==> config.mk <==
export PLATFORM = asap7
export DESIGN_NAME = ahb_sram_arbiter
export DESIGN_NICKNAME = d
export VERILOG_FILES = /design/src/rtl/ahb_pkg.sv /design/src/rtl/ahb_rr_grant.sv /design/src/rtl/ahb_sram_arbiter.sv
export SDC_FILE = /design/constraint.sdc
export NUM_CORES = 1
export LEC_CHECK = 0
export BUFFER_PORTS_ARGS = -buffer_cell BUFx3_ASAP7_75t_R
export CORE_MARGIN = 1
export CORE_UTILIZATION = 32
export CORNER = WC
export DETAILED_ROUTE_END_ITERATION = 6
export GPL_ROUTABILITY_DRIVEN = 0
export PLACE_DENSITY_LB_ADDON = 0.08
export SLEW_MARGIN = 20
export SYNTH_ARGS = -nofsm -noshare
export SYNTH_HDL_FRONTEND = slang
export SYNTH_HIERARCHICAL = 1
export SYNTH_MINIMUM_KEEP_SIZE = 0
export SYNTH_SLANG_ARGS = --single-unit
==> constraint.sdc <==
# times in ps, capacitances in fF
create_clock -name HCLK -period 1600 [get_ports HCLK]
set_clock_uncertainty 5 [all_clocks]
set_input_delay 320 -clock HCLK [delete_from_list [all_inputs] [get_ports HCLK]]
set_output_delay 320 -clock HCLK [all_outputs]
set_load 10 [all_outputs]
==> src/rtl/ahb_pkg.sv <==
// Shared AHB-lite types and helpers for the SRAM arbiter slice.
package ahb_pkg;

  localparam int ADDR_W_DEF = 32;
  localparam int DATA_W_DEF = 32;

  typedef enum logic [1:0] {
    IDLE   = 2'b00,
    BUSY   = 2'b01,
    NONSEQ = 2'b10,
    SEQ    = 2'b11
  } htrans_t;

  // A beat only moves data when it is NONSEQ or SEQ.
  function automatic logic is_active(input htrans_t t);
    return (t == NONSEQ) || (t == SEQ);
  endfunction

endpackage

==> src/rtl/ahb_rr_grant.sv <==
// Pure next-grant decision: round-robin between two masters with a per-owner
// beat limit while the other master is waiting.
module ahb_rr_grant #(
  parameter int MAX_BURST = 4,
  parameter int CNT_W     = $clog2(MAX_BURST + 1)
) (
  input  logic [1:0]       req_i,
  input  logic [1:0]       grant_i,
  input  logic [CNT_W-1:0] cnt_i,
  input  logic             accept_i,
  input  logic             ptr_i,    // 1 = master 1 was granted last
  output logic [1:0]       grant_o
);

  localparam logic [CNT_W:0] MAX_V = (CNT_W + 1)'(MAX_BURST);

  logic [CNT_W:0] beats;
  logic           owner_live;

  // Beats already taken by the owner, including the one accepted this edge.
  assign beats      = {1'b0, cnt_i} + {{CNT_W{1'b0}}, accept_i};
  assign owner_live = (grant_i == 2'b01) || (grant_i == 2'b10);

  always_comb begin
    grant_o = 2'b00;
    unique case (req_i)
      2'b00: grant_o = 2'b00;
      2'b01: grant_o = 2'b01;
      2'b10: grant_o = 2'b10;
      default: begin
        if (owner_live && (beats < MAX_V)) grant_o = grant_i;
        else                               grant_o = ptr_i ? 2'b01 : 2'b10;
      end
    endcase
  end

endmodule

==> src/rtl/ahb_sram_arbiter.sv <==
// Two-master AHB-lite arbiter in front of the sram_control slave: address-phase
// mux on grant, write-data mux on the registered data-phase owner.
module ahb_sram_arbiter
  import ahb_pkg::*;
#(
  parameter int ADDR_W    = ADDR_W_DEF,
  parameter int DATA_W    = DATA_W_DEF,
  parameter int MAX_BURST = 4
) (
  input  logic              HCLK,
  input  logic              HRESETn,
  input  logic [1:0]        m_hbusreq,
  output logic [1:0]        m_hgrant,
  input  logic [ADDR_W-1:0] m0_haddr,
  input  logic [ADDR_W-1:0] m1_haddr,
  input  logic [1:0]        m0_htrans,
  input  logic [1:0]        m1_htrans,
  input  logic              m0_hwrite,
  input  logic              m1_hwrite,
  input  logic [DATA_W-1:0] m0_hwdata,
  input  logic [DATA_W-1:0] m1_hwdata,
  output logic              m_hready,
  output logic [DATA_W-1:0] m_hrdata,
  output logic [ADDR_W-1:0] s_haddr,
  output logic [1:0]        s_htrans,
  output logic              s_hwrite,
  output logic [DATA_W-1:0] s_hwdata,
  input  logic              s_hready,
  input  logic [DATA_W-1:0] s_hrdata,
  output logic [1:0]        data_owner
);

  localparam int             CNT_W   = $clog2(MAX_BURST + 1);
  localparam logic [CNT_W-1:0] CNT_MAX = CNT_W'(MAX_BURST);

  logic [1:0]       grant_q, grant_d;
  logic [1:0]       owner_q, owner_d;
  logic [CNT_W-1:0] cnt_q, cnt_d;
  logic             ptr_q, ptr_d;
  logic [1:0]       nxt_grant;
  htrans_t          sel_trans;
  logic             accept;

  // Address-phase mux: an ungranted bus looks IDLE to the slave.
  always_comb begin
    sel_trans = IDLE;
    s_haddr   = '0;
    s_hwrite  = 1'b0;
    unique case (grant_q)
      2'b01: begin
        sel_trans = htrans_t'(m0_htrans);
        s_haddr   = m0_haddr;
        s_hwrite  = m0_hwrite;
      end
      2'b10: begin
        sel_trans = htrans_t'(m1_htrans);
        s_haddr   = m1_haddr;
        s_hwrite  = m1_hwrite;
      end
      default: ;
    endcase
  end

  assign s_htrans = sel_trans;
  assign accept   = s_hready && is_active(sel_trans);

  ahb_rr_grant #(
    .MAX_BURST (MAX_BURST),
    .CNT_W     (CNT_W)
  ) u_rr (
    .req_i    (m_hbusreq),
    .grant_i  (grant_q),
    .cnt_i    (cnt_q),
    .accept_i (accept),
    .ptr_i    (ptr_q),
    .grant_o  (nxt_grant)
  );

  // Everything is frozen across wait states so the in-flight address holds.
  always_comb begin
    grant_d = grant_q;
    owner_d = owner_q;
    cnt_d   = cnt_q;
    ptr_d   = ptr_q;
    if (s_hready) begin
      grant_d = nxt_grant;
      owner_d = is_active(sel_trans) ? grant_q : 2'b00;
      if (grant_d != grant_q) begin
        cnt_d = '0;
        if (grant_d != 2'b00) ptr_d = grant_d[1];
      end else if (accept && (cnt_q < CNT_MAX)) begin
        cnt_d = cnt_q + 1'b1;
      end
    end
  end

  always_ff @(posedge HCLK or negedge HRESETn) begin
    if (!HRESETn) begin
      grant_q <= 2'b00;
      owner_q <= 2'b00;
      cnt_q   <= '0;
      ptr_q   <= 1'b1;
    end else begin
      grant_q <= grant_d;
      owner_q <= owner_d;
      cnt_q   <= cnt_d;
      ptr_q   <= ptr_d;
    end
  end

  always_comb begin
    s_hwdata = '0;
    unique case (owner_q)
      2'b01:   s_hwdata = m0_hwdata;
      2'b10:   s_hwdata = m1_hwdata;
      default: ;
    endcase
  end

  assign m_hgrant   = grant_q;
  assign data_owner = owner_q;
  assign m_hready   = s_hready;
  assign m_hrdata   = s_hrdata;

endmodule

=== Yosys cells after proc, flatten, opt, wreduce, memory -nomap -nowiden ===
Index checks and enable logic that the tools add are counted.

* Latch bits: 0
* Bits in read-only memories: 0
* Bits in registers: 8
* Output and inout bits: 104
* Word-level logic and storage cells: 37
* RAM bits: 0
* Bits of input ports: 171
* Memories: 0

* Equality and inequality tests: 9
* Shift operators: 0
* Divide/modulo/power cells: 0
* Muxes and demuxes: 10
* Add/sub/neg operators: 2
* $lt $le $gt $ge: 2
* Reductions and logical operators: 10
* Multipliers: 0
* Bitwise operators: 0

{| class="wikitable"
|+ Operators with widths
! kind !! count
|-
| 32-bit one-hot mux with 2 select lines || 2
|-
| 2-bit == test (second input constant) || 5
|-
| 2-bit by 1-bit == test with 1-bit output (second input constant) || 3
|-
| 2-bit two-way mux || 3
|-
| 3-bit two-way mux || 2
|-
| 2-bit one-hot mux with 3 select lines || 1
|-
| 3-bit by 1-bit adder with 4-bit output || 1
|-
| 4-bit by 3-bit < comparator with 1-bit output (second input constant) || 1
|-
| 2-bit one-hot mux with 2 select lines || 1
|-
| 2-bit nonzero test || 2
|-
| 3-bit by 1-bit adder with 3-bit output (second input constant) || 1
|-
| 1-bit logical AND || 3
|-
| 3-bit < comparator (second input constant) || 1
|-
| 3-bit AND reduction || 1
|-
| 2-bit logical NOT || 1
|-
| 1-bit logical OR || 2
|-
| 2-bit inequality test || 1
|-
| 1-bit one-hot mux with 2 select lines || 1
|-
| 2-bit AND reduction || 1
|}

=== Depth between registers and ports, before layout ===
Gate-level depths: netlist of the first run.

* Depth after elaboration: 13
* Mapped depth: 13
* Mapped depth without buffers: 12

=== By module ===
Netlist of the first run, hierarchy kept.

{| class="wikitable"
|+ By module, submodules not included
! module !! area an instance (µm²) !! sequential area each (µm²) !! cells each !! times used
|-
| ahb_sram_arbiter || 19.012 || 3.033 || 165 || 1
|-
| ahb_rr_grant || 1.239 || 0.000 || 11 || 1
|}

=== Worst setup path before layout of the first run ===
OpenSTA, ideal clock, no wires.

* Kind: input to register
* Start point: input port m1_htrans[1]
* End point: register cnt_q[1]
* Stages: 12
* Setup time: 34.7 ps
* Data arrival time: 749.6 ps
* Path slack: 810.7 ps
* Required time: 1560.3 ps
* Buffers on the path: 1
* Cell sequence: AND3x2 -> OR2x2 -> BUFx6f -> AND2x2 -> AO31x2 -> OA21x2 -> AOI221x1 -> XOR2x2 -> NAND2x1 -> INVx1 -> AND4x1 -> AO21x1

* Cells in the longest elaborated chain, start to end: 12
* Elaborated cells on any way between the ends: 15
* Classes of those cells: add/sub (1); order compare (1); eq/ne (3); mux (4); reduce/logical (6)

{| class="wikitable"
|+ Ends and longest elaborated chain
! what !! RTL line !! text
|-
| start: declaration || ahb_sram_arbiter.sv:17 || <nowiki>input logic [1:0] m1_htrans,</nowiki>
|-
| 2-bit one-hot mux with 2 select lines * || ahb_sram_arbiter.sv:49 || <nowiki>unique case (grant_q)</nowiki>
|-
| net s_htrans[1] || ahb_sram_arbiter.sv:25 || <nowiki>output logic [1:0] s_htrans,</nowiki>
|-
| 2-bit == test || ahb_pkg.sv:16 || <nowiki>return (t == NONSEQ) || (t == SEQ);</nowiki>
|-
| 1-bit logical OR * || ahb_pkg.sv:16 ||
|-
| 1-bit logical AND * || ahb_sram_arbiter.sv:65 || <nowiki>assign accept = s_hready && is_active(sel_trans);</nowiki>
|-
| net accept || ahb_sram_arbiter.sv:42 || <nowiki>logic accept;</nowiki>
|-
| 3-bit by 1-bit adder with 4-bit output * || ahb_rr_grant.sv:21 || <nowiki>assign beats = {1'b0, cnt_i} + {{CNT_W{1'b0}}, accept_i};</nowiki>
|-
| 4-bit by 3-bit < comparator with 1-bit output * || ahb_rr_grant.sv:31 || <nowiki>if (owner_live && (beats < MAX_V)) grant_o = grant_i;</nowiki>
|-
| 1-bit logical AND * || ahb_rr_grant.sv:31 ||
|-
| 2-bit two-way mux * || ahb_rr_grant.sv:31 ||
|-
| 2-bit one-hot mux with 3 select lines * || ahb_rr_grant.sv:26 || <nowiki>unique case (req_i)</nowiki>
|-
| net nxt_grant[0] || ahb_sram_arbiter.sv:40 || <nowiki>logic [1:0] nxt_grant;</nowiki>
|-
| 2-bit inequality test * || ahb_sram_arbiter.sv:88 || <nowiki>if (grant_d != grant_q) begin</nowiki>
|-
| 2-bit nonzero test (no line) || n/a ||
|-
| 2-bit AND reduction (no line) || n/a ||
|-
| end signal: assignment || ahb_sram_arbiter.sv:106 || <nowiki>cnt_q <= cnt_d;</nowiki>
|-
| end: declaration || ahb_sram_arbiter.sv:38 || <nowiki>logic [CNT_W-1:0] cnt_q, cnt_d;</nowiki>
|}

The timed path passes the listed nets; every way through them passes the cells marked *.
A chain may end at the register's enable or synchronous reset.

=== Final worst setup path of the first run ===
* Start point: input port m1_htrans[1]
* End point: output port s_htrans[1]

* Cells in the longest elaborated chain, start to end: 1

{| class="wikitable"
|+ Ends and longest elaborated chain
! what !! RTL line
|-
| 2-bit one-hot mux with 2 select lines || ahb_sram_arbiter.sv:49
|-
| end: declaration || ahb_sram_arbiter.sv:25
|}

Every way passes these cells.

==> results.json, run 1 <==
{
  "grtUsageTotal_pct": 10.3,
  "finalNetCount": 522,
  "routedWlPerCell_microns": 2.18,
  "port_buffers": 210,
  "crit_path_cell_trace": "BUFx3 -> AND3x2 -> OR2x2 -> BUFx3",
  "syn_area_per_cell_sq_um": 0.115,
  "crit_path_max_fanout": 5,
  "route.vias.total": 2603,
  "layout-drive-gt1-share_pct": 67.3,
  "grt_max_degree": 35,
  "number_of_cells_on_the_critical_path": 4,
  "multiInputGateArea_sq_um": 13.0,
  "grt_first_pass_wirelength_mm": 1.30,
  "final-hold-violation-count": 0,
  "drc_errors": 0,
  "totalWireLength_microns": 888,
  "final-seq-area_sq_um": 3.03,
  "synth_top_cell_area_share_pct": 42.8,
  "fin_tns_setup_ps": 0,
  "detailed_place_hpwl_microns": 778,
  "cts-resized-gates": 0,
  "drtIter0Drc": 44,
  "pin_count": 275,
  "synthesis.area_sq_um": 20.3,
  "cts.clk_slew.worst_paths_ps": 24,
  "critical_path.endpoint": "s_htrans[1]",
  "cp_slowest_stage_delay_ps": 52,
  "cts_tree": "built",
  "critical-path-top-delay-family": "simple AND/OR/NAND/NOR gates",
  "regToRegEndpoint": "cnt_q[1]",
  "yosysTopAreaCell": "AO22x1_ASAP7_75t_R",
  "fillers": 365,
  "grt_setup_unrepaired": "no",
  "cts_buffer_depth": 2,
  "most_frequent_standard_cell_in_the_layout_excluding_fill_and_tap_cells": "BUFx3_ASAP7_75t_R",
  "residual_antenna_violating_net_count_after_detailed_routing": 0,
  "wl_m3_microns": 332,
  "critPathKind": "input pin to output pin",
  "totalPowerFinal_mw": 0.0639,
  "ys.warnings.count": 33,
  "syn-instance-count": 176,
  "die_height_microns": 9.96,
  "area_added_between_synthesis_and_finish_pct": 84.4,
  "leakage_nw": 529,
  "postCtsHoldBufs": 0,
  "worstSetupStartpoint": "m1_htrans[1]",
  "hold_path.class": "flop to flop",
  "yosysSeqAreaShare_pct": 15.0,
  "highest_layer": "M6",
  "grt_pass1_vias": 2535,
  "max-cap-violations": 0,
  "yosys_register_bits": 8,
  "cpMaxStageDelayCell": "BUFx3_ASAP7_75t_R",
  "min_period_over_period_pct": 50.2,
  "timing.fmax_mhz": 1240,
  "h-tree-depth": 1,
  "finalWorstPathRequiredPeriod_ps": 803,
  "reg2reg_slack_ps": 984,
  "report.final.setup_viol": 0,
  "die_area_sq_um": 99.1,
  "clock_latency_ps": 56,
  "synth_async_sr_flop_share_pct": 100,
  "worst_pin_slew_ps": 135,
  "critical_path.most_common_cell": "BUFx3_ASAP7_75t_R",
  "dr.pass1.iters": 2,
  "floorplan.initialDensity_pct": 32.8,
  "rows": 29,
  "count_of_inserted_antenna_diode_cells": 0,
  "cp.arrival_ps": 478,
  "r2r-start": "m_hgrant[0]",
  "cts.sinks": 8,
  "final_cell_mix": "BUFx3_ASAP7_75t_R, AO22x1_ASAP7_75t_R, INVx1_ASAP7_75t_R",
  "run_status": "complete, no violations",
  "root_buffer": "BUFx2_ASAP7_75t_R",
  "overflow": 0,
  "cts_buffer_count": 3,
  "power_density_nw_per_um2": 1710,
  "endpoint_kind": "output pin",
  "placed_cells_incl_taps": 404,
  "most_instantiated_flip_flop_cell_in_the_synthesis_netlist": "DFFASRHQNx1_ASAP7_75t_R",
  "fin_cells": 407,
  "core_area_sq_um": 61.7,
  "drt-vias-per-instance": 6.40,
  "required_ps": 1275,
  "dr_wl_m4_microns": 133,
  "post-route-util_pct": 60.5,
  "synth_cell_type_count": 23,
  "number_of_buffers_and_inverters_on_the_critical_path": 2,
  "worst_ir_drop_vdd_uv": 339,
  "maxSlewHeadroom_pct": 57.7,
  "m2_length_microns": 275,
  "maxSlewViolCount": 0,
  "worst_r2r_path_depth": 12,
  "die_w_microns": 9.96,
  "synth_top_area_cells": "AO22x1_ASAP7_75t_R, BUFx2_ASAP7_75t_R, DFFASRHQNx1_ASAP7_75t_R",
  "cts.repair_timing.setup_buffer_count": 0,
  "worstSetupStartpointType": "input pin"
}
-- worst min path at each step --
stage	from	cells after the start	end
5_1_grt	ptr_q	2	ptr_q
2_1_floorplan	ptr_q	2	ptr_q
3_3_place_gp	ptr_q	2	ptr_q
4_1_cts	ptr_q	2	ptr_q
3_5_place_dp	ptr_q	2	ptr_q
6_report	ptr_q	2	ptr_q
-- cells in the mapped netlist (2+ instances only) --
master / instances
NAND2x1_ASAP7_75t_R: 2
AOI21x1_ASAP7_75t_R: 2
OA21x2_ASAP7_75t_R: 2
AO22x1_ASAP7_75t_R: 66
XOR2x2_ASAP7_75t_R: 2
AND4x1_ASAP7_75t_R: 2
NOR2x1_ASAP7_75t_R: 2
AND3x2_ASAP7_75t_R: 2
AO21x1_ASAP7_75t_R: 8
OAI21x1_ASAP7_75t_R: 2
AND2x2_ASAP7_75t_R: 10
INVx4_ASAP7_75t_R: 2
BUFx2_ASAP7_75t_R: 46
DFFASRHQNx1_ASAP7_75t_R: 8
INVx1_ASAP7_75t_R: 12
-- cell type report --
| type | count | area share [%] |
|---|---|---|
| tap | 58 | 4.53 |
| clock buffer | 3 | 0.586 |
| timing repair buffer | 210 | 49.2 |
| multi-input combinational | 106 | 34.8 |
| sequential | 8 | 8.12 |
| tie | 8 | 0.937 |
| inverter | 14 | 1.87 |
-- worst min-delay path, stage by stage, from the launching register on --
cell and delay [ps]:
DFFASRHQNx1_ASAP7_75t_R 88, AOI21x1_ASAP7_75t_R 17, AO21x1_ASAP7_75t_R 27
-- state kept, by name, indices dropped and copies added (netlist names) --
signal and cells:
cnt_q 3, data_owner 2, ptr_q 1, m_hgrant 2
-- where the power goes --
group | leakage [nW] | internal (mW) | switching [mW]
combinational | 510 | 0.0196 | 0.0354
sequential | 16.4 | 0.00449 | 0.000848
clock | 2.83 | 0.00149 | 0.00149
-- routing by layer --
| layer | up-vias | GRT usage, % |
|---|---|---|
| M7 | - | 0 |
| M2 | 1169 | 20.2 |
| M3 | 257 | 16.8 |
| M6 | 0 | 0.860 |
| M1 | 969 | - |
| M4 | 192 | 5.75 |
| M5 | 16 | 8.15 |
-- cell families after synthesis --
| kind of cell | Yosys count | share of synthesized area [%] |
|---|---|---|
| xor gates and xnor gates | 2 | 1.58 |
| other | 1 | 0.216 |
| AOI/OAI and AO/OA | 84 | 53.4 |
| DFF | 8 | 15.0 |
| buffers and inverters | 61 | 20.7 |
| and+or+nand+nor | 20 | 9.07 |
-- stage by stage --
step | hold WS, ps | cell area, sq um | setup slack, ps
5_1_grt | 109 | 37.3 | 791
4_1_cts | 104 | 37.3 | 795
2_1_floorplan | 98.5 | 20.6 | 811
6_report | 104 | 37.3 | 797
3_5_place_dp | 104 | 37.1 | 796
3_3_place_gp | 105 | 37.1 | 797
Power figures use the tool's default switching activity.
==> run 2, diff against run 1 <==
CORE_UTILIZATION = 27   (was 32)
clock period = 675 ps   (was 1600 ps; I/O delays follow)
==> run 2 against run 1 <==
Net effect: global-route usage fell by 1.3 points; via count decreased by 1.5%; combinational power is 140% higher; worst setup slack lost 730 ps; sequential power up 140%; clock power up 130%; core utilization shrank 8.4 points; sequential share of layout area about the same; power is 140% higher; register-to-register slack got worse by 920 ps; cell count grew 0.98%; routed wire length increased by 3.6%.
==> results.json, run 2 (synthesis gave the netlist of run 1 again) <==
{
  "post-route-util_pct": 52.1,
  "h-tree-depth": 1,
  "cts_buffer_depth": 2,
  "m2_length_microns": 285,
  "grt_pass1_vias": 2481,
  "totalPowerFinal_mw": 0.151,
  "cts-resized-gates": 0,
  "grt_setup_unrepaired": "no",
  "most_frequent_standard_cell_in_the_layout_excluding_fill_and_tap_cells": "BUFx3_ASAP7_75t_R",
  "largest-register": "cnt_q",
  "worstSetupStartpointType": "flop",
  "dr.pass1.iters": 3,
  "postCtsHoldBufs": 0,
  "root_buffer": "BUFx2_ASAP7_75t_R",
  "power_density_nw_per_um2": 4030,
  "layout.cell_area.non_filler_sq_um": 37.5,
  "count_of_inserted_antenna_diode_cells": 0,
  "grtUsageTotal_pct": 8.95,
  "die_w_microns": 10.7,
  "die_height_microns": 10.7,
  "route.vias.total": 2565,
  "area_added_between_synthesis_and_finish_pct": 84.9,
  "cp.arrival_ps": 632,
  "detailed_place_hpwl_microns": 807,
  "crit_path_max_fanout": 6,
  "finalWorstPathRequiredPeriod_ps": 613,
  "dr_wl_m4_microns": 167,
  "cts_tree": "built",
  "maxSlewViolCount": 0,
  "finalNetCount": 522,
  "grt_first_pass_wirelength_mm": 1.28,
  "grt_max_degree": 35,
  "totalWireLength_microns": 920,
  "worst_ir_drop_vdd_uv": 832,
  "routedWlPerCell_microns": 2.24,
  "cts.clk_slew.worst_paths_ps": 22,
  "final-hold-violation-count": 0,
  "report.final.setup_viol": 0,
  "worst_r2r_path_depth": 12,
  "die_area_sq_um": 114,
  "min_period_over_period_pct": 90.8,
  "port_buffers": 210,
  "layout-drive-gt1-share_pct": 67.3,
  "fin_tns_setup_ps": 0,
  "dpl_cell_area_sq_um": 37.2,
  "drt-vias-per-instance": 6.24,
  "overflow": 0,
  "detailedPlace.worstSlack_ps": 59.9,
  "drc_errors": 0,
  "residual_antenna_violating_net_count_after_detailed_routing": 0,
  "required_ps": 695,
  "final.setup.worst_slack_ps": 62.1,
  "rows": 31,
  "cts.repair_timing.setup_buffer_count": 0,
  "largest_register_ffs": 3,
  "pin_count": 275,
  "timing.fmax_mhz": 1630,
  "leakage_nw": 529,
  "cts_buffer_count": 3,
  "clock_latency_ps": 54,
  "run_status": "complete, no violations",
  "drtIter0Drc": 47,
  "critPathKind": "flop to flop",
  "cts.sinks": 8,
  "worst_pin_slew_ps": 141,
  "max-cap-violations": 0,
  "reg2reg_slack_ps": 62,
  "core_area_sq_um": 71.9,
  "wl_m3_microns": 311,
  "maxSlewHeadroom_pct": 55.9,
  "hold_path.class": "input pin to asynchronous set/reset pin",
  "endpoint_kind": "flop",
  "final_cell_mix": "BUFx3_ASAP7_75t_R, AO22x1_ASAP7_75t_R, INVx1_ASAP7_75t_R",
  "floorplan.initialDensity_pct": 28.2
}
run 2: cell counts in the layout (fill, tap and decap cells not counted):
No cell type changed its count.
run 2: worst paths after layout:
check,startpoint,end
max,m_hgrant[0],cnt_q[1]
min,HRESETn,m_hgrant[0]
max reg2reg,m_hgrant[0],cnt_q[1]
min reg2reg,ptr_q,ptr_q
max in group asynchronous,HRESETn,ptr_q
min in group HCLK,ptr_q,ptr_q
run 2: power breakdown:
| part | leakage, nW | switching [mW] | internal, mW |
|---|---|---|---|
| Clock | 2.83 | 0.00337 | 0.00352 |
| Combinational | 510 | 0.0842 | 0.0465 |
| Sequential | 16.4 | 0.00200 | 0.0106 |
run 2: layer usage:
metal  GRT usage [%]  share of wire (%)  vias to the layer above
M6              1.95                1.4                        0
M3              13.9                 34                      245
M1                 -                  -                      969
M5              6.26                 15                       30
M2              18.1                 31                     1174
M7                 0                  0                        -
M4              5.52                 18                      147
run 2: stage by stage:
stage	hold WS [ps]	instances
finish	68.3	411
global route	65.5	411
CTS	67.9	411
detailed placement	106	408
global placement	104	408
floorplan	87.2	183
run 2: area by class of cell:
class,count,area [sq um]
Tap cell,62,1.81
Sequential cell,8,3.03
Fill cell,430,34.4
Multi-Input combinational cell,106,13.0
Timing Repair Buffer,210,18.4
Clock buffer,3,0.219
Tie cell,8,0.350
Inverter,14,0.700
run 2: worst max-delay path, cell delays in order, from the launching register on:
cell	delay, ps
DFFASRHQNx1_ASAP7_75t_R	121
INVx4_ASAP7_75t_R	29
AND3x2_ASAP7_75t_R	50
OR2x2_ASAP7_75t_R	42
AND2x2_ASAP7_75t_R	36
AO31x2_ASAP7_75t_R	34
OA21x2_ASAP7_75t_R	37
AOI221x1_ASAP7_75t_R	44
XOR2x2_ASAP7_75t_R	65
NAND2x1_ASAP7_75t_R	21
INVx1_ASAP7_75t_R	26
AND4x1_ASAP7_75t_R	48
AO21x1_ASAP7_75t_R	25
==> run 3, diff against run 2 <==
ABC_AREA = 1   (was unset)
CORE_MARGIN = 2   (was 1)
CORE_UTILIZATION = 29   (was 27)
PLACE_DENSITY_LB_ADDON = 0.05   (was 0.08)
==> run 3 against run 2 <==
Net effect: via count rose by 7.1%; cell count rose by 6.8%; power rose by 19%; hold slack got worse by 2.9 ps; register-to-register slack improved by 12 ps; synthesized cell count rose by 13%; combinational power rose by 18%; core utilization rose by 0.83 points; sequential cell count did not move; cell area rose by 6.9%; critical path depth fell by 7; first-iteration DRC count rose by 17%.
==> results.json, run 3 <==
{
  "root_buffer": "BUFx2_ASAP7_75t_R",
  "die_height_microns": 12.8,
  "rows": 32,
  "ys.warnings.count": 33,
  "required_ps": 535,
  "count_of_inserted_antenna_diode_cells": 0,
  "final_cell_mix": "BUFx3_ASAP7_75t_R, AO22x1_ASAP7_75t_R, INVx1_ASAP7_75t_R",
  "worst_r2r_path_depth": 14,
  "hold_path.class": "input pin to asynchronous set/reset pin",
  "critPathKind": "flop to output pin",
  "timing.fmax_mhz": 1620,
  "route.vias.total": 2746,
  "yosysSeqAreaShare_pct": 13.4,
  "yosys_register_bits": 8,
  "endpoint_kind": "output pin",
  "synth.most_common_cell": "AO22x1_ASAP7_75t_R",
  "drt-vias-per-instance": 6.26,
  "synthesis.area_sq_um": 22.6,
  "run_status": "complete, no violations",
  "r2r-start": "m_hgrant[0]",
  "h-tree-depth": 1,
  "layout-drive-gt1-share_pct": 61.3,
  "pin_count": 275,
  "post-route-util_pct": 53.0,
  "yosysTopAreaCell": "AO22x1_ASAP7_75t_R",
  "largest_register_ffs": 3,
  "regToRegEndpoint": "cnt_q[0]",
  "routedWlPerCell_microns": 2.62,
  "cts.repair_timing.setup_buffer_count": 0,
  "max-cap-violations": 0,
  "residual_antenna_violating_net_count_after_detailed_routing": 0,
  "min_period_over_period_pct": 91.2,
  "cp.arrival_ps": 476,
  "cts-resized-gates": 0,
  "synth_top_cell_area_share_pct": 38.4,
  "crit_path_max_fanout": 34,
  "finalNetCount": 548,
  "postCtsHoldBufs": 0,
  "critical_path.endpoint": "s_haddr[30]",
  "totalPowerFinal_mw": 0.180,
  "finalWorstPathRequiredPeriod_ps": 616,
  "synth_async_sr_flop_share_pct": 100,
  "most_instantiated_flip_flop_cell_in_the_synthesis_netlist": "DFFASRHQNx1_ASAP7_75t_R",
  "leakage_nw": 555,
  "report.final.setup_viol": 0,
  "worst_ir_drop_vdd_uv": 1060,
  "clock_latency_ps": 56,
  "area_added_between_synthesis_and_finish_pct": 77.4,
  "grtUsageTotal_pct": 7.83,
  "worstSetupStartpointType": "flop",
  "grt_pass1_vias": 2634,
  "maxSlewHeadroom_pct": 28.3,
  "drc_errors": 0,
  "syn-instance-count": 198,
  "yosys-top-cells-count": "AO22x1_ASAP7_75t_R, BUFx2_ASAP7_75t_R, INVx1_ASAP7_75t_R, NOR2x1_ASAP7_75t_R, NAND2x1_ASAP7_75t_R",
  "die_w_microns": 12.8,
  "cts.clk_slew.worst_paths_ps": 26,
  "core_area_sq_um": 75.6,
  "maxSlewViolCount": 0,
  "reg2reg_slack_ps": 74,
  "grt_setup_unrepaired": "no",
  "dr.pass1.iters": 2,
  "grt_max_degree": 35,
  "worst_pin_slew_ps": 230,
  "cts.sinks": 8,
  "fin_tns_setup_ps": 0,
  "power_density_nw_per_um2": 4500,
  "most_frequent_standard_cell_in_the_layout_excluding_fill_and_tap_cells": "BUFx3_ASAP7_75t_R",
  "overflow": 0,
  "synth_top_area_cells": "AO22x1_ASAP7_75t_R, BUFx2_ASAP7_75t_R, DFFASRHQNx1_ASAP7_75t_R",
  "drtIter0Drc": 55,
  "worstSetupStartpoint": "m_hgrant[1]",
  "largest-register": "cnt_q",
  "totalWireLength_mm": 1.15,
  "syn_area_per_cell_sq_um": 0.114,
  "floorplan.initialDensity_pct": 29.8,
  "final-hold-violation-count": 0,
  "cts_buffer_count": 3,
  "synth_cell_type_count": 22,
  "cts_buffer_depth": 2,
  "die_area_sq_um": 164,
  "detailed_place_hpwl_mm": 1.05,
  "cts_tree": "built",
  "grt_first_pass_wirelength_mm": 1.61,
  "port_buffers": 210
}
[run 3: cell count changes in the layout (fill, tap and decap cells not counted), moves of 3 or more]
cell / previous run / this run
NAND2x1_ASAP7_75t_R: 2 / 10
INVx2_ASAP7_75t_R: 0 / 3
OAI21x1_ASAP7_75t_R: 2 / 7
AOI21x1_ASAP7_75t_R: 2 / 8
AND2x2_ASAP7_75t_R: 10 / 0
INVx1_ASAP7_75t_R: 12 / 16
NAND2x2_ASAP7_75t_R: 0 / 3
NOR2x1_ASAP7_75t_R: 2 / 11
[run 3: cell families (layout without fill, tap and decap cells)]
kind of cell           after synthesis  after routing  synth area share (%)
other                                1              8                 0.194
buffers and inverters               68            238                  21.1
XOR/XNOR                             4              4                  2.91
AND/OR/NAND/NOR                     29             29                  13.5
flip-flops                           8              8                  13.4
AO/OA/AOI/OAI                       88             88                  48.9
[run 3: power by group]
group          switching (mW)  leakage [nW]  internal [mW]
sequential            0.00450          16.7         0.0130
combinational           0.101           535         0.0539
clock                 0.00368          2.83        0.00353
total                   0.109           555         0.0705
[run 3: worst max-delay path, cell delays in order (launching register included)]
cell                     delay [ps]
DFFASRHQNx1_ASAP7_75t_R         144
INVx2_ASAP7_75t_R                56
NOR2x1_ASAP7_75t_R               25
BUFx2_ASAP7_75t_R                81
AO22x1_ASAP7_75t_R               61
BUFx3_ASAP7_75t_R                46
[run 3: area by class of cell]
class | instances | area [sq um]
sequential | 8 | 3.03
fill | 409 | 35.6
tap | 64 | 1.87
tie | 8 | 0.350
inverter | 20 | 1.02
multi-input combinational | 121 | 14.7
clock buffer | 3 | 0.219
timing repair buffer | 215 | 18.8
[run 3: worst min path at each step]
| stage | start | to | slack (ps) |
|---|---|---|---|
| final | HRESETn | cnt_q[1] | 65 |
| after CTS | HRESETn | cnt_q[1] | 65 |
| after global placement | ptr_q | ptr_q | 110 |
| after detailed placement | ptr_q | ptr_q | 108 |
| after floorplan | HRESETn | ptr_q | 87 |
| after global routing | HRESETn | cnt_q[1] | 60 |
[run 3: layer usage]
| metal | vias to the layer above | global-route usage (%) | routed length, microns |
|---|---|---|---|
| M3 | 274 | 13.2 | 432 |
| M7 | - | 0 | 0 |
| M6 | 0 | 0.112 | 0 |
| M5 | 4 | 8.12 | 231 |
| M1 | 1027 | - | - |
| M4 | 210 | 5.32 | 181 |
| M2 | 1231 | 12.7 | 307 |
[run 3: per-stage QoR]
step                cells  hold slack (ps)  setup slack [ps]  cell area [sq um]
floorplan             205             87.2               101               22.9
global placement      433              110              72.5               39.5
detailed placement    436              108              67.3               39.8
CTS                   439             65.1              59.1               40.0
global route          439             60.3              40.4               40.0
finish                439             65.4              59.4               40.0
